--- src/rtl/mio_bus_ctrl_if.sv ---
// ---------------------------------------------------------------------------
// mio_bus_ctrl_if
//   Bundles every bus signal around the memory/IO controller: the CPU
//   data-side request, the synchronous data RAM port, the peripheral
//   req/ack bus and the sticky error flag with its clear.
//
//   Handshakes:
//     CPU side: cpu_mio is level-held by the CPU until it sees mio_ready;
//     mio_ready is a one-cycle completion pulse and cpu_rdata is valid
//     while it is high.
//     Peripheral side: per_req is held (with per_we/per_addr/per_wdata
//     stable) until per_ack is sampled high or the controller times out;
//     per_ack is only looked at while per_req is high.
//
//   Modports:
//     slave  - the controller (mio_bus_ctrl)
//     master - the surrounding system: CPU, RAM and peripheral models
// ---------------------------------------------------------------------------
interface mio_bus_ctrl_if #(
  parameter int RAM_AW = 10
);
  // CPU request / completion
  logic              cpu_en;
  logic              cpu_mio;
  logic              cpu_we;
  logic [31:0]       cpu_addr;
  logic [31:0]       cpu_wdata;
  logic [31:0]       cpu_rdata;
  logic              mio_ready;
  // Data RAM port
  logic              ram_en;
  logic              ram_we;
  logic [RAM_AW-1:0] ram_addr;
  logic [31:0]       ram_wdata;
  logic [31:0]       ram_rdata;
  // Peripheral bus
  logic              per_req;
  logic              per_we;
  logic [31:0]       per_addr;
  logic [31:0]       per_wdata;
  logic [31:0]       per_rdata;
  logic              per_ack;
  // Error flag
  logic              bus_err;
  logic              err_clr;

  modport slave (
    input  cpu_en, cpu_mio, cpu_we, cpu_addr, cpu_wdata,
    output cpu_rdata, mio_ready,
    output ram_en, ram_we, ram_addr, ram_wdata,
    input  ram_rdata,
    output per_req, per_we, per_addr, per_wdata,
    input  per_rdata, per_ack,
    output bus_err,
    input  err_clr
  );

  modport master (
    output cpu_en, cpu_mio, cpu_we, cpu_addr, cpu_wdata,
    input  cpu_rdata, mio_ready,
    input  ram_en, ram_we, ram_addr, ram_wdata,
    output ram_rdata,
    input  per_req, per_we, per_addr, per_wdata,
    output per_rdata, per_ack,
    input  bus_err,
    output err_clr
  );
endinterface

--- src/rtl/mio_bus_ctrl.sv ---
// ---------------------------------------------------------------------------
// mio_bus_ctrl
//   Memory/IO bus controller behind the CPU MEM stage. Each accepted CPU
//   access is decoded on addr[31:28]: values >= PER_HI go to the peripheral
//   bus, everything else to the data RAM.
//     RAM write : accept -> RAM_ACC -> DONE             (mio_ready 2 cycles after accept)
//     RAM read  : accept -> RAM_ACC -> RAM_WAIT -> DONE (mio_ready 3 cycles after accept)
//     Peripheral: accept -> PER_ACC (until ack/timeout) -> DONE
//   A peripheral that does not ack within TIMEOUT cycles completes the
//   access with ERR_DATA and sets the sticky bus_err flag.
//
// Ports
//   clk       : system clock, rising edge
//   rst       : asynchronous active-low reset
//   bus       : mio_bus_ctrl_if.slave (CPU, RAM, peripheral, error signals)
//   state_dbg : current FSM state (IDLE=0, RAM_ACC=1, RAM_WAIT=2, PER_ACC=3, DONE=4)
//
// All bus outputs are registered.
// ---------------------------------------------------------------------------
module mio_bus_ctrl #(
  parameter int          RAM_AW   = 10,
  parameter logic [3:0]  PER_HI   = 4'hE,
  parameter int          TIMEOUT  = 16,
  parameter logic [31:0] ERR_DATA = 32'hDEAD_BEEF
) (
  input  logic                 clk,
  input  logic                 rst,
  mio_bus_ctrl_if.slave        bus,
  output logic [2:0]           state_dbg
);

  localparam int CNT_W = (TIMEOUT > 2) ? $clog2(TIMEOUT) : 1;
  localparam logic [CNT_W-1:0] CNT_LAST = CNT_W'(TIMEOUT - 1);

  typedef enum logic [2:0] {
    IDLE     = 3'd0,
    RAM_ACC  = 3'd1,
    RAM_WAIT = 3'd2,
    PER_ACC  = 3'd3,
    DONE     = 3'd4
  } state_t;

  state_t           state;
  logic [CNT_W-1:0] tmoCnt;
  logic             isPer;

  assign isPer     = (bus.cpu_addr[31:28] >= PER_HI);
  assign state_dbg = state;

  always_ff @(posedge clk or negedge rst) begin
    if (!rst) begin
      state         <= IDLE;
      tmoCnt        <= '0;
      bus.mio_ready <= 1'b0;
      bus.cpu_rdata <= '0;
      bus.ram_en    <= 1'b0;
      bus.ram_we    <= 1'b0;
      bus.ram_addr  <= '0;
      bus.ram_wdata <= '0;
      bus.per_req   <= 1'b0;
      bus.per_we    <= 1'b0;
      bus.per_addr  <= '0;
      bus.per_wdata <= '0;
      bus.bus_err   <= 1'b0;
    end else begin
      // mio_ready is a pulse: only the transition into DONE raises it.
      bus.mio_ready <= 1'b0;

      // Clear first; a timeout below re-sets the flag in the same cycle,
      // so a coincident set wins over err_clr.
      if (bus.err_clr) begin
        bus.bus_err <= 1'b0;
      end

      case (state)
        IDLE: begin
          if (bus.cpu_mio && bus.cpu_en) begin
            if (isPer) begin
              bus.per_req   <= 1'b1;
              bus.per_we    <= bus.cpu_we;
              bus.per_addr  <= bus.cpu_addr;
              bus.per_wdata <= bus.cpu_wdata;
              tmoCnt        <= '0;
              state         <= PER_ACC;
            end else begin
              bus.ram_en    <= 1'b1;
              bus.ram_we    <= bus.cpu_we;
              bus.ram_addr  <= bus.cpu_addr[RAM_AW+1:2];
              bus.ram_wdata <= bus.cpu_wdata;
              state         <= RAM_ACC;
            end
          end
        end

        RAM_ACC: begin
          // The RAM samples its port on this edge; a write is then done,
          // a read needs one more cycle for the RAM's output register.
          bus.ram_en <= 1'b0;
          bus.ram_we <= 1'b0;
          if (bus.ram_we) begin
            bus.mio_ready <= 1'b1;
            state         <= DONE;
          end else begin
            state <= RAM_WAIT;
          end
        end

        RAM_WAIT: begin
          bus.cpu_rdata <= bus.ram_rdata;
          bus.mio_ready <= 1'b1;
          state         <= DONE;
        end

        PER_ACC: begin
          // Ack is checked before the timeout so an ack on the last
          // allowed cycle still completes normally.
          if (bus.per_ack) begin
            if (!bus.per_we) begin
              bus.cpu_rdata <= bus.per_rdata;
            end
            bus.per_req   <= 1'b0;
            bus.per_we    <= 1'b0;
            bus.mio_ready <= 1'b1;
            state         <= DONE;
          end else if (tmoCnt == CNT_LAST) begin
            bus.cpu_rdata <= ERR_DATA;
            bus.bus_err   <= 1'b1;
            bus.per_req   <= 1'b0;
            bus.per_we    <= 1'b0;
            bus.mio_ready <= 1'b1;
            state         <= DONE;
          end else begin
            tmoCnt <= tmoCnt + 1'b1;
          end
        end

        DONE: begin
          state <= IDLE;
        end

        default: begin
          state <= IDLE;
        end
      endcase
    end
  end

endmodule

--- src/flat_wrapper.sv ---
// flat-port wrapper written by rule: the top's interface ports become plain ports
module mio_bus_ctrl_flat 
#(
  parameter int          RAM_AW   = 10,
  parameter logic [3:0]  PER_HI   = 4'hE,
  parameter int          TIMEOUT  = 16,
  parameter logic [31:0] ERR_DATA = 32'hDEAD_BEEF
)
  (clk, rst, state_dbg, bus_cpu_en, bus_cpu_mio, bus_cpu_we, bus_cpu_addr, bus_cpu_wdata, bus_cpu_rdata, bus_mio_ready, bus_ram_en, bus_ram_we, bus_ram_addr, bus_ram_wdata, bus_ram_rdata, bus_per_req, bus_per_we, bus_per_addr, bus_per_wdata, bus_per_rdata, bus_per_ack, bus_bus_err, bus_err_clr);
  mio_bus_ctrl_if #(.RAM_AW(RAM_AW)) bus_i ();
  input  logic clk;
  input  logic rst;
  output logic [2:0] state_dbg;
  input wire logic [$bits(bus_i.cpu_en)-1:0] bus_cpu_en;
  input wire logic [$bits(bus_i.cpu_mio)-1:0] bus_cpu_mio;
  input wire logic [$bits(bus_i.cpu_we)-1:0] bus_cpu_we;
  input wire logic [$bits(bus_i.cpu_addr)-1:0] bus_cpu_addr;
  input wire logic [$bits(bus_i.cpu_wdata)-1:0] bus_cpu_wdata;
  output wire logic [$bits(bus_i.cpu_rdata)-1:0] bus_cpu_rdata;
  output wire logic [$bits(bus_i.mio_ready)-1:0] bus_mio_ready;
  output wire logic [$bits(bus_i.ram_en)-1:0] bus_ram_en;
  output wire logic [$bits(bus_i.ram_we)-1:0] bus_ram_we;
  output wire logic [$bits(bus_i.ram_addr)-1:0] bus_ram_addr;
  output wire logic [$bits(bus_i.ram_wdata)-1:0] bus_ram_wdata;
  input wire logic [$bits(bus_i.ram_rdata)-1:0] bus_ram_rdata;
  output wire logic [$bits(bus_i.per_req)-1:0] bus_per_req;
  output wire logic [$bits(bus_i.per_we)-1:0] bus_per_we;
  output wire logic [$bits(bus_i.per_addr)-1:0] bus_per_addr;
  output wire logic [$bits(bus_i.per_wdata)-1:0] bus_per_wdata;
  input wire logic [$bits(bus_i.per_rdata)-1:0] bus_per_rdata;
  input wire logic [$bits(bus_i.per_ack)-1:0] bus_per_ack;
  output wire logic [$bits(bus_i.bus_err)-1:0] bus_bus_err;
  input wire logic [$bits(bus_i.err_clr)-1:0] bus_err_clr;
  assign bus_i.cpu_en = bus_cpu_en;
  assign bus_i.cpu_mio = bus_cpu_mio;
  assign bus_i.cpu_we = bus_cpu_we;
  assign bus_i.cpu_addr = bus_cpu_addr;
  assign bus_i.cpu_wdata = bus_cpu_wdata;
  assign bus_cpu_rdata = bus_i.cpu_rdata;
  assign bus_mio_ready = bus_i.mio_ready;
  assign bus_ram_en = bus_i.ram_en;
  assign bus_ram_we = bus_i.ram_we;
  assign bus_ram_addr = bus_i.ram_addr;
  assign bus_ram_wdata = bus_i.ram_wdata;
  assign bus_i.ram_rdata = bus_ram_rdata;
  assign bus_per_req = bus_i.per_req;
  assign bus_per_we = bus_i.per_we;
  assign bus_per_addr = bus_i.per_addr;
  assign bus_per_wdata = bus_i.per_wdata;
  assign bus_i.per_rdata = bus_per_rdata;
  assign bus_i.per_ack = bus_per_ack;
  assign bus_bus_err = bus_i.bus_err;
  assign bus_i.err_clr = bus_err_clr;
  mio_bus_ctrl #(.RAM_AW(RAM_AW), .PER_HI(PER_HI), .TIMEOUT(TIMEOUT), .ERR_DATA(ERR_DATA)) u_core (.clk(clk), .rst(rst), .bus(bus_i), .state_dbg(state_dbg));
endmodule
--- config.mk ---
export PLATFORM = ihp-sg13g2
export DESIGN_NAME = mio_bus_ctrl_flat
export DESIGN_NICKNAME = d
export VERILOG_FILES = /design/src/rtl/mio_bus_ctrl_if.sv /design/src/rtl/mio_bus_ctrl.sv /design/src/flat_wrapper.sv
export SDC_FILE = /design/constraint.sdc
export NUM_CORES = 1
export LEC_CHECK = 0
export BUFFER_PORTS_ARGS = -buffer_cell sg13g2_buf_1
export CAP_MARGIN = 10
export CORE_UTILIZATION = 53
export DETAILED_ROUTE_END_ITERATION = 8
export HOLD_SLACK_MARGIN = 0.02
export PLACE_DENSITY_LB_ADDON = 0.05
export SYNTH_ARGS = -nofsm -noshare
export SYNTH_HDL_FRONTEND = slang
export SYNTH_SLANG_ARGS = --single-unit
--- constraint.sdc ---
create_clock -name clk -period 2.7 [get_ports clk]
set_input_delay 0.27 -clock clk [delete_from_list [all_inputs] [get_ports clk]]
set_output_delay 0.27 -clock clk [all_outputs]
set_load 0.005 [all_outputs]
--- ihp-sg13g2_excerpts/config.mk ---
# From ihp-sg13g2/config.mk (excerpt)
# A value set with ?= is a default, which the design's own settings replace.
export DONT_USE_CELLS += \
sg13g2_lgcp_1 \
sg13g2_sighold \
sg13g2_slgcp_1 \
sg13g2_dfrbp_2
export IO_PLACER_V ?= Metal2
export IO_PLACER_H ?= Metal3
export CORE_MARGIN ?= 17.5
export PLACE_DENSITY ?= 0.65
export MIN_ROUTING_LAYER    ?= Metal2
export MAX_ROUTING_LAYER    ?= Metal5
--- ihp-sg13g2_excerpts/tech.lef ---
# From ihp-sg13g2/lef/sg13g2_tech.lef (excerpt)
LAYER Metal1
  TYPE ROUTING ;
  DIRECTION HORIZONTAL ;
  PITCH 0.42 ;
  WIDTH 0.16 ;
END Metal1
LAYER Metal2
  TYPE ROUTING ;
  DIRECTION VERTICAL ;
  PITCH 0.48 ;
  WIDTH 0.20 ;
END Metal2
LAYER Metal3
  TYPE ROUTING ;
  DIRECTION HORIZONTAL ;
  PITCH 0.42 ;
  WIDTH 0.20 ;
END Metal3
LAYER Metal4
  TYPE ROUTING ;
  DIRECTION VERTICAL ;
  PITCH 0.48 ;
  WIDTH 0.20 ;
END Metal4
LAYER Metal5
  TYPE ROUTING ;
  DIRECTION HORIZONTAL ;
  PITCH 0.42 ;
  WIDTH 0.20 ;
END Metal5
# From ihp-sg13g2/lef/sg13g2_stdcell.lef (excerpt)
SITE CoreSite
  CLASS CORE ;
  SIZE 0.48 BY 3.78 ;
END CoreSite
--- ihp-sg13g2_excerpts/setRC.tcl ---
# From ihp-sg13g2/setRC.tcl (excerpt)
# kohm/um and pF/um, for estimates until the routed wires are extracted.
set_layer_rc -layer Metal2 -resistance 2.53519E-03 -capacitance 1.69121E-04
set_layer_rc -layer Metal3 -resistance 1.54329E-03 -capacitance 1.82832E-04
set_layer_rc -layer Metal4 -resistance 6.31424E-04 -capacitance 1.66454E-04
set_layer_rc -layer Metal5 -resistance 6.84051E-04 -capacitance 8.57431E-05
set_wire_rc -signal -resistance 2.07259E-03 -capacitance 1.73072E-04
set_wire_rc -clock -resistance 2.48603E-03 -capacitance 1.44812E-04
--- ihp-sg13g2_excerpts/cells.lib ---
/* Excerpt of the cell library that the flow read, with its values unchanged. Cells: for some kinds
   of gate, the type with the most instances after synthesis of the first run. It also covers part
   of the worst setup path after synthesis of the first run. Delay tables are given for some arcs of
   that path, cut to the rows and columns near its slews and loads. Where several tables fit an
   arc's edges, the slowest sets its delay; tables that set no delay on this path are left out. The
   other tables are samples, cut to their first index points. Everything else is left out. */
/* ihp-sg13g2/lib/sg13g2_stdcell_typ_1p20V_25C.lib */
library (sg13g2_stdcell_typ_1p20V_25C) {
  delay_model : table_lookup;
  capacitive_load_unit (1,pf);
  leakage_power_unit : "1pW";
  time_unit : "1ns";
  voltage_unit : "1V";
  nom_temperature : 25;
  nom_voltage : 1.2;
  operating_conditions (sg13g2_stdcell_typ_1p20V_25C) {
    process : 1;
    temperature : 25;
    voltage : 1.2;
  }
  power_lut_template (POWER_7x7ds1) {
    variable_1 : input_transition_time;
    variable_2 : total_output_net_capacitance;
  }
  lu_table_template (TIMING_DELAY_7x7ds1) {
    variable_1 : input_net_transition;
    variable_2 : total_output_net_capacitance;
  }
  power_lut_template (passive_POWER_7x1ds1) {
    variable_1 : input_transition_time;
  }
  cell (sg13g2_a21oi_1) {
    area : 9.072;
    cell_leakage_power : 114.477;
    pin (Y) {
      direction : "output";
      function : "!((A1*A2)+B1)";
      max_capacitance : 0.3;
    }
    pin (A1) {
      direction : "input";
      capacitance : 0.00301392;
    }
    pin (A2) {
      direction : "input";
      capacitance : 0.00304949;
    }
    pin (B1) {
      direction : "input";
      capacitance : 0.00287829;
    }
  }
  cell (sg13g2_buf_16) {
    area : 45.36;
    pin (X) {
      direction : "output";
      function : "A";
      max_capacitance : 4.8;
      timing () {
        related_pin : "A";
        timing_sense : positive_unate;
        timing_type : combinational;
        cell_rise (TIMING_DELAY_7x7ds1) {
          index_1 ("0.0186, 0.0966");
          index_2 ("0.001, 0.3744, 0.624");
          values ( \
            "0.0559696, 0.129942, 0.174003", \
            "0.09361, 0.168776, 0.212744" \
          );
        }
      }
    }
    pin (A) {
      direction : "input";
      capacitance : 0.0170499;
    }
  }
  cell (sg13g2_buf_2) {
    area : 9.072;
    pin (X) {
      direction : "output";
      function : "A";
      max_capacitance : 0.6;
      timing () {
        related_pin : "A";
        timing_sense : positive_unate;
        timing_type : combinational;
        cell_fall (TIMING_DELAY_7x7ds1) {
          index_1 ("0.0186, 0.0966");
          index_2 ("0.001, 0.0468");
          values ( \
            "0.0610477, 0.122568", \
            "0.0973287, 0.160149" \
          );
        }
      }
    }
    pin (A) {
      direction : "input";
      capacitance : 0.00261926;
    }
  }
  cell (sg13g2_buf_4) {
    area : 14.5152;
    pin (X) {
      direction : "output";
      function : "A";
      max_capacitance : 1.2;
      timing () {
        related_pin : "A";
        timing_sense : positive_unate;
        timing_type : combinational;
        cell_rise (TIMING_DELAY_7x7ds1) {
          index_1 ("0.0186, 0.0966");
          index_2 ("0.001, 0.0936");
          values ( \
            "0.0708627, 0.146472", \
            "0.112562, 0.189354" \
          );
        }
      }
    }
    pin (A) {
      direction : "input";
      capacitance : 0.00370215;
    }
  }
  cell (sg13g2_dfrbpq_1) {
    area : 48.9888;
    cell_leakage_power : 510.516;
    pin (Q) {
      direction : "output";
      function : "IQ";
      max_capacitance : 0.3;
    }
    pin (CLK) {
      direction : "input";
      capacitance : 0.00276968;
      internal_power () {
        rise_power (passive_POWER_7x1ds1) {
          index_1 ("0.0186, 0.0966");
          values ( \
            "0.0110468, 0.0106605" \
          );
        }
      }
    }
    pin (D) {
      direction : "input";
      capacitance : 0.00141962;
    }
    pin (RESET_B) {
      direction : "input";
      capacitance : 0.00508666;
    }
    ff (IQ,IQN) {
      clear : "RESET_B'";
      clocked_on : "CLK";
      next_state : "D";
    }
  }
  cell (sg13g2_inv_1) {
    area : 5.4432;
    cell_leakage_power : 63.0032;
    pin (Y) {
      direction : "output";
      function : "!(A)";
      max_capacitance : 0.3;
    }
    pin (A) {
      direction : "input";
      capacitance : 0.00286745;
    }
  }
  cell (sg13g2_inv_2) {
    area : 7.2576;
    pin (Y) {
      direction : "output";
      function : "!(A)";
      max_capacitance : 0.6;
      timing () {
        related_pin : "A";
        timing_sense : negative_unate;
        timing_type : combinational;
        cell_rise (TIMING_DELAY_7x7ds1) {
          index_1 ("0.0186, 0.0966");
          index_2 ("0.001, 0.0468");
          values ( \
            "0.0178818, 0.0843021", \
            "0.0336635, 0.126716" \
          );
        }
      }
    }
    pin (A) {
      direction : "input";
      capacitance : 0.00567488;
    }
  }
  cell (sg13g2_mux2_1) {
    area : 18.144;
    cell_leakage_power : 246.339;
    pin (X) {
      direction : "output";
      function : "(!S*A0)+(S*A1)";
      max_capacitance : 0.3;
      timing () {
        related_pin : "S";
        timing_sense : negative_unate;
        timing_type : combinational;
        when : "(A0 * !A1)";
        cell_fall (TIMING_DELAY_7x7ds1) {
          index_1 ("0.0186, 0.0966");
          index_2 ("0.001, 0.0234, 0.039");
          values ( \
            "0.138607, 0.204684, 0.240811", \
            "0.171992, 0.237997, 0.274246" \
          );
        }
      }
      internal_power () {
        related_pin : "S";
        rise_power (POWER_7x7ds1) {
          index_1 ("0.0186, 0.0966");
          index_2 ("0.001, 0.0234");
          values ( \
            "0.00907677, 0.00945737", \
            "0.00898543, 0.00934673" \
          );
        }
      }
    }
    pin (A0) {
      direction : "input";
      capacitance : 0.00278055;
    }
    pin (A1) {
      direction : "input";
      capacitance : 0.00288461;
    }
    pin (S) {
      direction : "input";
      capacitance : 0.00505031;
    }
  }
  cell (sg13g2_nand3_1) {
    area : 9.072;
    pin (Y) {
      direction : "output";
      function : "!(A*B*C)";
      max_capacitance : 0.3;
      timing () {
        related_pin : "B";
        timing_sense : negative_unate;
        timing_type : combinational;
        cell_fall (TIMING_DELAY_7x7ds1) {
          index_1 ("0.0186, 0.0966, 0.174");
          index_2 ("0.001, 0.0234");
          values ( \
            "0.0533148, 0.188643", \
            "0.0793009, 0.223065", \
            "0.0964369, 0.254611" \
          );
        }
      }
    }
    pin (A) {
      direction : "input";
      capacitance : 0.00287977;
    }
    pin (B) {
      direction : "input";
      capacitance : 0.00300949;
    }
    pin (C) {
      direction : "input";
      capacitance : 0.00297917;
    }
  }
  cell (sg13g2_nor3_1) {
    area : 9.072;
    cell_leakage_power : 95.0841;
    pin (Y) {
      direction : "output";
      function : "!(A+B+C)";
      max_capacitance : 0.3;
    }
    pin (A) {
      direction : "input";
      capacitance : 0.00301098;
    }
    pin (B) {
      direction : "input";
      capacitance : 0.00302226;
    }
    pin (C) {
      direction : "input";
      capacitance : 0.00289876;
    }
  }
}
# The excerpt's cells in the synthesized netlist of the first run
[synth_cells_by_type] cell_type="dfrbpq_1" count=151 area_um2=7397.3
[synth_cells_by_type] cell_type="mux2_1" count=135 area_um2=2449.4
[synth_cells_by_type] cell_type="a21oi_1" count=29 area_um2=263.1
[synth_cells_by_type] cell_type="inv_1" count=28 area_um2=152.4
[synth_cells_by_type] cell_type="nor3_1" count=25 area_um2=226.8
[synth_cells_by_type] cell_type="buf_2" count=12 area_um2=108.9
[synth_cells_by_type] cell_type="buf_4" count=5 area_um2=72.6
[synth_cells_by_type] cell_type="nand3_1" count=5 area_um2=45.4
[synth_cells_by_type] cell_type="buf_16" count=3 area_um2=136.1
[synth_cells_by_type] cell_type="inv_2" count=1 area_um2=7.3
[synth_cells_by_type] cell_type="other types (18)" count=77 area_um2=774.6
[synth_cells_by_type] cell_type="total" count=471 area_um2=11633.8

# Worst setup path after synthesis of the first run, arc by arc
# No wires, ideal clock.
[synth_launch] path_kind="input to register" port_arrival_ns=0.2700
[synth_arcs] cell_type="buf_2" arc="A to X" edges="fall to fall" input_slew_ns=0.0000 load_cap_pF=0.0312 arc_delay_ns=0.0928 t_out_ns=0.3628
[synth_arcs] cell_type="inv_2" arc="A to Y" edges="fall to rise" input_slew_ns=0.0591 load_cap_pF=0.0314 arc_delay_ns=0.0793 t_out_ns=0.4421
[synth_arcs] cell_type="nand3_1" arc="B to Y" edges="rise to fall" input_slew_ns=0.0756 load_cap_pF=0.0060 arc_delay_ns=0.1036 t_out_ns=0.5457
[synth_arcs] cell_type="nand4_1" arc="C to Y" edges="fall to rise" input_slew_ns=0.0786 load_cap_pF=0.0039 arc_delay_ns=0.0669 t_out_ns=0.6127
[synth_arcs] cell_type="buf_4" arc="A to X" edges="rise to rise" input_slew_ns=0.0487 load_cap_pF=0.0622 arc_delay_ns=0.1372 t_out_ns=0.7499
[synth_arcs] cell_type="buf_16" arc="A to X" edges="rise to rise" input_slew_ns=0.0778 load_cap_pF=0.0510 arc_delay_ns=0.0945 t_out_ns=0.8444
[synth_arcs] cell_type="mux2_1" arc="S to X" edges="rise to fall" input_slew_ns=0.0292 load_cap_pF=0.0014 arc_delay_ns=0.1444 t_out_ns=0.9888
[synth_path_end] t_arrival_ns=0.9888 required_ns=2.5782 slack_ns=1.5893

==> results of run 1 <==
how the worst max path moves through the flow:
stage,end
3_3_place_gp,u_core.bus.ram_wdata[15]
3_5_place_dp,u_core.bus.per_wdata[6]
5_1_grt,u_core.bus.cpu_rdata[11]
6_report,u_core.bus.per_wdata[8]
4_1_cts,u_core.bus.per_wdata[8]
2_1_floorplan,u_core.bus.cpu_rdata[10]
sequential cells by signal (all words and copies together), names as in the netlist:
signal,flops
u_core.bus.ram_en,1
u_core.bus.per_req,1
u_core.bus.cpu_rdata,32
u_core.bus.per_we,1
u_core.bus.bus_err,1
u_core.bus.mio_ready,1
u_core.state_dbg,3
u_core.bus.ram_we,1
u_core.tmoCnt,4
u_core.bus.per_addr,32
u_core.bus.per_wdata,32
u_core.bus.ram_wdata,32
u_core.bus.ram_addr,10
area by class of cell:
class / instances / area, um^2 / area share [%]
timing repair buffer: 345 / 2506 / 16.47
clock inverter: 9 / 48.99 / 0.3220
inverter: 29 / 159.7 / 1.049
multi-input combinational: 260 / 3598 / 23.65
sequential: 151 / 7397 / 48.62
clock buffer: 49 / 1504 / 9.887
synth_stat cells, drive strengths merged:
| cell | number | area, um^2 |
|---|---|---|
| a21oi | 29 | 263.1 |
| and3 | 1 | 12.70 |
| a22oi | 3 | 32.55 |
| dfrbpq | 151 | 7397 |
| a21o | 1 | 12.70 |
| nor2b | 1 | 9.072 |
| buf | 31 | 479.0 |
| or2 | 1 | 9.072 |
| nand2 | 20 | 145.2 |
| nand4 | 3 | 32.66 |
| nand2b | 7 | 68.95 |
| nand3 | 5 | 45.36 |
| o21ai | 16 | 145.2 |
| xnor2 | 2 | 29.03 |
| mux2 | 135 | 2449 |
| or3 | 1 | 12.70 |
| nor3 | 26 | 243.1 |
| inv | 29 | 159.7 |
| nor2 | 4 | 29.03 |
| nand3b | 2 | 25.40 |
| nor4 | 3 | 32.66 |
routing by layer:
metal	GRT usage [%]	vias up	part of all wire (%)
Metal1	-	2505	-
Metal2	26.05	2213	53
Metal3	16.90	57	46
Metal4	0.2137	0	1.3
Metal5	0	-	0
logic make-up after synthesis:
family,Yosys count,share of synthesized area [%]
flops,151,63.58
mux,135,21.05
simple gates,74,5.724
buf+inv,60,5.490
compound gates,49,3.898
xor+xnor,2,0.2495
worst max-delay path: stages (launching register included):
cell and delay (ns):
sg13g2_dfrbpq_1 0.18, sg13g2_buf_1 0.14, sg13g2_or3_1 0.20, sg13g2_nor3_1 0.14, sg13g2_buf_1 0.22, sg13g2_buf_1 0.21, sg13g2_buf_1 0.25, sg13g2_mux2_1 0.23
stage by stage:
step	std cells	setup slack, ns
finish	843	1.011
global route	843	0.8712
CTS	843	1.004
detailed placement	785	1.018
global placement	785	1.063
floorplan	471	1.589
power by group through the flow:
stage / Sequential [uW] / Clock [uW] / Combinational (uW)
4_1_cts: 4910 / 2550 / 1700
2_1_floorplan: 4850 / 0 / 848
3_5_place_dp: 4920 / 0 / 1690
5_1_grt: 4990 / 2660 / 1830
3_3_place_gp: 4910 / 0 / 1640
6_report: 4900 / 2540 / 1660
==> results.txt, run 1 <==
* Endpoint with the worst hold slack: u_core.bus.per_addr[13]
- The worst register-to-register path has a depth of 7.
- Worst setup skew after layout: 0.01013 ns
- TritonCTS built the clock tree.
* Setup repair after global routing missed its margin: no
* Number of antenna violations at the first check in global routing: 0
* Gate Count Post-Synth: 471
- H-tree levels: 5
* Arrival time at the worst endpoint: 1.94 ns
- Wl on Metal2: 14.06 mm
- Category of the most critical setup path: flop to flop
* Wire length per cell: 31.50 um
* IR drop worst, VDD: 0.007785 V
* Highest attainable clock frequency: 0.5920 GHz
- Sequential elements use 63.58% of the synthesized area.
* Global-route usage over all layers: 10.55%
* Max-slew violation total from the final report: 0
- Hold repair after CTS inserted 0 buffers.
* Core Region: 0.02124 mm^2
- Summing all placed instances gives a cell area of 0.01366 mm^2.
- For this run, the detailed router's first-pass iteration total came to 4.
- The worst pin sits at a relative slew slack of 86.55%.
- In the detailed route, the total length drawn on Metal4 is 332 um.
- Tightest hold margin: just under 0.09 ns
- Relative to the synthesized area, the layout overhead comes to 30.77%.
* Minimum setup slack among reg-to-reg paths: between 1 and 1.5 ns
- Number of clock sinks: 151
- Vertical die dimension: 183.2 um
* Total number of tap cells: 0
- Utilization of the core after routing: 71.64%
- Summed over all nets, the switching power comes to around 1900 uW.
- The clock network accounts for 27.9% of the total power.
- At the later pin of the worst-skew pair, clock insertion delay measures 0.37 ns.
- After detailed routing, the number of vias per cell comes to 5.664.
* Comb pwr share: 18.2%
* Number of remaining DRC errors: 0
* Switching Fraction: 20.57%
- Final count of hold timing violations: 0
- The number of clock buffers added by TritonCTS is 49.
* Final total negative setup slack: 0 ns
- After synthesis the netlist holds a flip-flop and latch count of 151.
- The final layout contains 971 nets.
* WL final: 26.56 mm
- The number of antenna diodes in the final layout is 0.
* Largest buffer count on any clock path: 3
- Number of placement rows: 38
- Final weighted congestion in routability-driven placement: 0.5868
* Type of the most critical hold path: input port to flop
- The first global-routing pass estimated 39.42 mm of wire.
- Buffers placed on the I/O ports in this run total 281.
- Cell leakage power: 0.4926 uW
- The number of nets handed over by synthesis was 606.
- The top cell types in the final layout, fill and taps aside, are sg13g2_buf_1 (344), sg13g2_dfrbpq_1 (151), sg13g2_mux2_1 (135), sg13g2_inv_1 (37), sg13g2_buf_8 (33).
* Starting utilization of the core area: 54.78%
- Clock-pin slew was measured on the worst setup and hold paths at 0.03 ns.
- The flow ran to the end, but the final reports show violations.
- For the pin with the worst max-slew slack, the measured transition is 0.3373 ns.
* Die Footprint: between 0.03 and 0.04 mm^2
* Post-layout minimum cycle time: between 1.5 and 2 ns
- Failing checks: max-fanout violations
- The die is ~180 um wide.
- Sort of element at the end of the critical path: flop
- End of the worst register-to-register path: u_core.bus.per_wdata[8]
- The tool flagged a number of max-cap violations equal to 0.
- Origin of the critical flop-to-flop path: u_core.state_dbg[0]
- In this run the worst path has a maximum fanout of 8.
- The worst hold path was traced through 2 stages.
- Number of filler cells placed in the layout: 922
- The finished cells cover 0.01521 mm^2.
- Count of yosys warnings during synthesis: 1
- Number of global-route vias before repair: 5325
- Detailed placement ended at an HPWL of 21.38 mm.
- Post-detailed-route count of antenna-violating nets: 0
- Worst Setup Start Kind: flop
* Synthesized area: approximately 0.012 mm^2
- The routed layout has 4775 vias.
* Launching element of the worst setup path: u_core.state_dbg[0]
* Total power of the final layout: 9096 uW
- Power density of the placed cells: 597.9 mW/mm^2
- Averaged over all synthesized cells, the footprint is 24.70 um^2.
* Number of setup buffers added after CTS: 0
- Fraction of final layout cells sized beyond drive strength 1: 6.406%
- Count of final setup violators: 0
- Once the clock tree was built, the resizer swapped 0 gates to a different size.
- Sequential fraction of design power: 53.9%
- The max-fanout violation count is 1.
* Clock Root Buffer: sg13g2_buf_8
* Most frequent standard cell in the layout excluding fill and tap cells: sg13g2_buf_1
- For the worst setup path, the data required time is 2.95 ns.
* Count of different cell masters after synthesis: 28
* I/O pin count: 282
* Hold Startpoint: bus_cpu_addr[13]
* Congestion Overflow GR: 0
- Entering global routing, the biggest net connects 17 pins.
- The worst path uses 62.57% of the clock period.
- Internal power component: 7224 uW
* Iteration-0 DRC count of the detailed router: 249
* Metal3 routed wirelength: 12.17 mm
No activity file was read; power rests on OpenSTA's default activity.
==> run 2: changes to the inputs <==
- CORE_UTILIZATION: 53 -> 45
- clock period: 2.7 -> 1.5 ns (I/O delays scaled with it)
==> run 2 against run 1 <==
Effect of this change: the flow still finishes with violations (max-fanout violations); total power rose by 81%; largest cell class unchanged; clock skew fell by 0.0021 ns; via count rose by 5.2%; critical path depth fell by 1; highest routed layer unchanged; utilization fell by 6.8 points; sequential cell count did not move; final cell count rose by 9.4%; worst hold slack got worse by 0.035 ns; first-iteration DRC count fell by 22%; clock power rose by 79%.
==> results.txt, run 2 (synthesized netlist as in run 1, its figures left out) <==
- Insertion delay of the later-clocked pin in the worst-skew pair: 0.37 ns (about the same)
- The arrival time reported for the critical path endpoint came to 1.51 ns (-0.43 ns).
- The number of buffers created by CTS is 49 (unchanged).
* Failing checks: max-fanout violations
- Leaving out fill and tap cells, the most frequent cell in the layout is sg13g2_buf_1.
- Total via count after detailed routing: 5022 (+5.2%)
- Final count of hold timing violations: 0 (unchanged)
- The number of failing setup endpoints in the final timing report came to 0 (unchanged).
* Most frequent cells in the layout: sg13g2_buf_1 (335), sg13g2_dfrbpq_1 (151), sg13g2_mux2_1 (135), sg13g2_dlygate4sd3_1 (63), sg13g2_buf_8 (38)
- The max-fanout violation count is 1 (unchanged).
- Die Footprint: 0.03833 mm^2 (+14%)
- CP Data Required Time: 1.75 ns (-1.20 ns)
* Number of placement rows: 42 (+11%)
* Highest attainable clock frequency: 0.7898 GHz (+33%)
- Setup repair after global routing missed its margin: no
- The number of fill cells in the layout is 1193 (+29%).
* Wire length per cell: 30.02 um (-4.7%)
* Final weighted congestion in routability-driven placement: 0.6110 (+4.1%)
* Number of remaining DRC errors: 0 (unchanged)
- The number of global-route vias before repair came to 5716 (+7.3%).
* Post-detailed-route count of antenna-violating nets: 0 (unchanged)
- Cell leakage power: 0.7030 uW (+43%)
- The number of vias per cell after detailed routing came to 5.447 (-3.8%).
* Power density of the placed cells: 998.7 mW/mm^2 (+67%)
- The H-tree depth came to 5 (unchanged).
* Utilization of the core after routing: 64.88% (-6.8 points)
- The antenna diode count came to 0 (unchanged).
- Slew at the pin closest to its max-slew limit: 0.2553 ns (-0.08200 ns)
- Global-route usage over all layers: 9.578% (-0.97 points)
* Maximum fanout along the worst path: 8 (unchanged)
* Pin count of the biggest net entering global routing: 17 (unchanged)
* Fraction of final layout cells sized beyond drive strength 1: 8.568% (+2.2 points)
* Final period util: 84.41% (+22 points)
- Max-slew violation total from the final report: 0 (unchanged)
* Clock-pin transition on the worst setup and hold timing paths: 0.02 ns (about the same)
- Total number of tap cells: 0 (unchanged)
- Tightest slew margin relative to the limit: 89.82% (+3.3 points)
- The placement-stage worst setup slack is 0.2317 ns (-0.7861 ns).
- The placeable core region came to 0.02545 mm^2 (+20%).
- Setup slack after layout: 0.2338 ns (-0.7769 ns)
* Number of antenna violations at the first check in global routing: 0 (unchanged)
- The worst clock skew is 0.007998 ns (-0.002133 ns).
- The area occupied by multi-input gates was 0.003598 mm^2 (unchanged).
- The number of cells upsized or downsized after cts came to 0 (unchanged).
* Starting utilization of the core area: 45.71% (-9.1 points)
* Number of clock sinks: 151 (unchanged)
- Final total negative setup slack: 0 ns (unchanged)
- The number of violations reported at the end of detailed-routing iteration 0 came to 195 (-22%).
* Synthesis-to-finish area growth: 41.95%
* I/O pin count: 282 (unchanged)
- Clock Root Buffer: sg13g2_buf_8
* Vertical die dimension: 195.8 um (+6.9%)
- Largest buffer count on any clock path: 3 (unchanged)
* Horiz. Die Dim: 195.8 um (+6.9%)
- Total power of the final layout: 16490 uW (+81%)
- The quantity of I/O buffers inserted on ports came to 281 (unchanged).
- The net count reported at finish is 1050 (+8.1%).
- Run status: finished with violations
- The number of search-and-repair iterations in the first detailed-routing pass came to 4 (unchanged).
- Category of the most critical setup path: flop to flop
- The aggregate routed wire length was 27.68 mm (+4.2%).
- Congestion Overflow GR: 0 (unchanged)
* Wire length of the first global-routing pass: 41.28 mm (+4.7%)
- The worst setup path is captured at a flop.
* MaxCap Viol Count: 0 (unchanged)
* IR drop worst, VDD: 0.009416 V (+21%)
* Type of the most critical hold path: input port to flop
- Post-layout minimum cycle time: 1.266 ns (-0.4231 ns)
- STA classifies the critical path startpoint as a flop.
* Clock tree from TritonCTS: built
- The register cell area after layout was 0.007397 mm^2 (unchanged).
* Dpl hpwl: 21.25 mm (-0.61%)
run 2: cell count changes in the layout (fill, tap and decap cells not counted):
cell                  previous run  this run
sg13g2_buf_1                   344       335
sg13g2_buf_2                     1        14
sg13g2_buf_4                     0         7
sg13g2_buf_8                    33        38
sg13g2_dlygate4sd3_1             0        63
run 2: worst max-delay path: stages, from the launching register on:
cell and delay, ns:
sg13g2_dfrbpq_1 0.23, sg13g2_nand4_1 0.16, sg13g2_nand3_1 0.10, sg13g2_nand4_1 0.17
sg13g2_buf_8 0.13, sg13g2_buf_1 0.19, sg13g2_mux2_1 0.18
run 2: final timing paths:
check,startpoint,endpoint,slack [ns],depth (start not counted)
max in group asynchronous,rst,u_core.bus.ram_wdata[11],0.94,4
setup / recovery,u_core.tmoCnt[0],u_core.bus.cpu_rdata[15],0.23,6
setup reg to reg,u_core.tmoCnt[0],u_core.bus.cpu_rdata[15],0.23,6
hold reg to reg,u_core.bus.per_addr[29],u_core.bus.per_addr[29],0.28,1
hold / removal,bus_cpu_mio,u_core.state_dbg[0],0.05,3
min in group asynchronous,rst,u_core.bus.per_addr[0],0.09,1
run 2: final cells by class:
type | count | area share (%)
Inverter | 29 | 0.9668
Sequential cell | 151 | 44.79
Clock buffer | 49 | 9.108
Clock inverter | 9 | 0.2966
Multi-Input combinational cell | 260 | 21.79
Timing Repair Buffer | 424 | 23.05
run 2: repair_timing:
action                                  CTS  global route
endpoints found under the setup margin    0             0
hold endpoints to repair                105             0
hold buffers                             63             0
setup buffers                             0             0
run 2: layer usage:
metal   part of all wire (%)  wire length (um)  global-route usage (%)  vias up
Metal4                   1.4               379                  0.1969        0
Metal3                    48             13150                   16.21       38
Metal2                    51             14150                   22.58     2324
Metal1                     -                 -                       -     2660
Metal5                     0                 0                       0        -
run 2: power by group:
| group | switching (uW) | internal [uW] |
|---|---|---|
| logic | 1290 | 1850 |
| registers | 687 | 8120 |
| clock network | 1380 | 3180 |
| total | 3350 | 13100 |
run 2: stage by stage:
| step | area, um^2 | instances | hold WS [ns] |
|---|---|---|---|
| final | 16510 | 922 | 0.05462 |
| after global routing | 16510 | 922 | 0.03381 |
| after CTS | 16510 | 922 | 0.02628 |
| after detailed placement | 13930 | 801 | 0.2803 |
| after global placement | 13930 | 801 | 0.2754 |
| after floorplan | 11630 | 471 | 0.2470 |
==> run 3: changes to the inputs <==
- CORE_UTILIZATION: 45 -> 49
- clock period: 1.5 -> 1.2 ns (I/O delays scaled with it)
==> run 3 against run 2 <==
Effect of this change: the run still ends with max-fanout violations unresolved; non-clock buffer count is 22 higher; register-to-register slack got worse by 0.15 ns; setup slack got worse by 0.15 ns; die area is 6.7% lower; final cell count grew 2.4%; routed wire length increased by 1.2%; design area increased by 3.5%; critical path type unchanged; highest routed layer unchanged.
==> results.txt, run 3 (synthesized netlist as in run 1, its figures left out) <==
- Number of instances on the worst hold path: 4 (+1)
- Wire length of the first global-routing pass: 42.31 mm (+2.5%)
* Pin count of the biggest net entering global routing: 17 (unchanged)
- Cell Area, Placed: 0.01419 mm^2 (+1.8%)
* Fraction of final layout cells sized beyond drive strength 1: 11.02% (+2.4 points)
* Number of global-route vias before repair: 5736 (+0.35%)
- The number of search-and-repair iterations in the first detailed-routing pass was 4 (unchanged).
* Final period util: 93.07% (+8.7 points)
- The total power divided by cell area is 1218 mW/mm^2 (+22%).
- Slew at the pin closest to its max-slew limit: 0.2731 ns (+0.01780 ns)
* Clock-pin transition on the worst setup and hold timing paths: 0.03 ns (about the same)
* Maximum fanout along the worst path: 7 (-1)
- The min-delay analysis places its worst path in the category input port to flop.
* Largest buffer count on any clock path: 3 (unchanged)
- Iteration-0 DRC count of the detailed router: 226 (+16%)
- The highest attainable clock frequency was 0.8954 GHz (+13%).
- The run finished, with violations left.
- Utilization of the core after routing: 73.57% (+8.7 points)
- Endpoint with the worst hold slack: u_core.bus.cpu_rdata[15]
* Total number of tap cells: 0 (unchanged)
* Starting utilization of the core area: 50.09% (+4.4 points)
* Final Instance Area: 0.01709 mm^2 (+3.5%)
- The remaining antenna violation count is 0 (unchanged).
* Count of final setup violators: 0 (unchanged)
- Worst-case reg-to-reg path depth: 5 (-1)
* Setup repair after global routing missed its margin: no
- The number of top-level pins was 282 (unchanged).
- The number of vias per cell after detailed routing was 5.519 (+1.3%).
* Area taken by multi-input logic gates: 0.003605 mm^2 (+0.20%)
- Worst setup skew after layout: 0.006646 ns (-0.001353 ns)
- Wire length per cell: 29.68 um (-1.1%)
* Total power of the final layout: 20800 uW (+26%)
- Congestion Overflow GR: 0 (unchanged)
- Clock tree from TritonCTS: built
- End of the worst register-to-register path: u_core.bus.per_addr[10]
- Failing checks: max-fanout violations
- Final weighted congestion in routability-driven placement: 0.5961 (-2.4%)
- Number of clock sinks: 151 (unchanged)
* Tightest hold margin: 0.03702 ns (-0.01760 ns)
* Number of antenna violations at the first check in global routing: 0 (unchanged)
* WL final: 28.02 mm (+1.2%)
- The quantity of I/O buffers inserted on ports was 281 (unchanged).
* Arrival time at the worst endpoint: 1.36 ns (-0.15 ns)
* Sort of element at the end of the critical path: flop
- The placeable core region came to 0.02322 mm^2 (-8.8%).
* Most frequent standard cell in the layout excluding fill and tap cells: sg13g2_buf_1
* Category of the most critical setup path: flop to flop
* Tightest slew margin relative to the limit: 89.11% (-0.71 points)
- The register cell area after layout is 0.007397 mm^2 (unchanged).
- Number of max-fanout violations in the final report: 1 (unchanged)
* Hold Startpoint: bus_per_rdata[15]
- The worst vdd rail ir drop was 0.01364 V (+45%).
* Number of placement rows: 40 (-4.8%)
- In this run the critical register-to-register path is launched from u_core.state_dbg[0].
- The number of fill cells in the layout was 930 (-22%).
- Clock Root Buffer: sg13g2_buf_8
- The total DRC errors in the routed layout is 0 (unchanged).
- The clock latency on the worst-skew pair came to 0.37 ns (about the same).
* Worst Setup Start Kind: flop
- From synthesis to final layout, the design area changed by 46.87%.
* CP Data Required Time: 1.45 ns (-0.30 ns)
* Antenna Cells: 0 (unchanged)
- The post-CTS setup buffer count came to 0 (unchanged).
* Horiz. Die Dim: 189.1 um (-3.4%)
- Post-layout net count: 1072 (+2.1%)
- Global-route usage over all layers: 10.41% (+0.83 points)
- H-tree levels: 5 (unchanged)
- Most frequent cells in the layout: sg13g2_buf_1 (317), sg13g2_dfrbpq_1 (151), sg13g2_mux2_1 (135), sg13g2_dlygate4sd3_1 (79), sg13g2_buf_8 (48)
* Max-slew violation total from the final report: 0 (unchanged)
- Final count of hold timing violations: 0 (unchanged)
* MaxCap Viol Count: 0 (unchanged)
- The number of buffers created by CTS was 49 (unchanged).
- The height of the die came to 189.1 um (-3.4%).
* Total via count after detailed routing: 5210 (+3.7%)
* Die Footprint: 0.03575 mm^2 (-6.7%)
- Minimum setup slack among reg-to-reg paths: 0.08 ns (-0.15 ns)
* Post-layout minimum cycle time: 1.117 ns (-0.1493 ns)
- Cell leakage power: 0.5506 uW (-22%)
- The placed wire-length estimate after detailed placement came to 21.20 mm (-0.24%).
-- run 3: changes by cell type in the layout (fill, tap and decap cells not counted), sizes merged --
cell and delta:
buf +6, dlygate4sd3 +16
-- run 3: worst max path at each step --
stage | startpoint | end | slack [ns] | depth (start not counted)
CTS | u_core.state_dbg[2] | u_core.bus.cpu_rdata[29] | 0.03 | 8
detailed placement | u_core.state_dbg[2] | u_core.bus.per_addr[19] | -0.01 | 5
global placement | u_core.state_dbg[0] | u_core.bus.per_addr[2] | 0.05 | 5
floorplan | u_core.state_dbg[0] | u_core.bus.per_addr[10] | 0.11 | 6
finish | u_core.state_dbg[0] | u_core.bus.per_addr[10] | 0.08 | 5
global route | u_core.state_dbg[2] | u_core.bus.cpu_rdata[10] | 0.008 | 8
-- run 3: power breakdown --
group          internal (uW)  switching (uW)
Combinational           2420            1710
Sequential             10100             845
Clock                   3970            1710
Total                  16500            4260
-- run 3: worst max-delay path: stages (launching register included) --
cell	delay, ns
sg13g2_dfrbpq_1	0.17
sg13g2_or3_1	0.19
sg13g2_nor3_2	0.15
sg13g2_buf_4	0.17
sg13g2_buf_2	0.13
sg13g2_mux2_1	0.19
-- run 3: area by class of cell --
cell class / count / share of cell area, %
inverter: 29 / 0.9345
clock buffer: 49 / 8.803
multi-input combinational: 260 / 21.10
timing repair buffer: 446 / 25.58
sequential: 151 / 43.29
clock inverter: 9 / 0.2867
-- run 3: through the flow --
step	setup WS (ns)	TNS, ns	cells
4_1_cts	0.03480	0	944
2_1_floorplan	0.1122	0	471
3_5_place_dp	-0.01371	-0.02723	807
3_3_place_gp	0.04761	0	807
5_1_grt	0.007849	0	944
6_report	0.08312	0	944
-- run 3: metal layers --
layer | global-route usage (%) | up-vias | wire, um
Metal1 | - | 2707 | -
Metal2 | 26.51 | 2436 | 15360
Metal3 | 16.07 | 67 | 12250
Metal4 | 0.2498 | 0 | 405
Metal5 | 0 | - | 0
-- run 3: repair_timing --
action | CTS | global route
endpoints found under the hold margin | 120 | 0
endpoints found under the setup margin | 12 | 40
hold buffers | 79 | 0
pin swaps | 0 | 1
gates resized for setup | 3 | 11
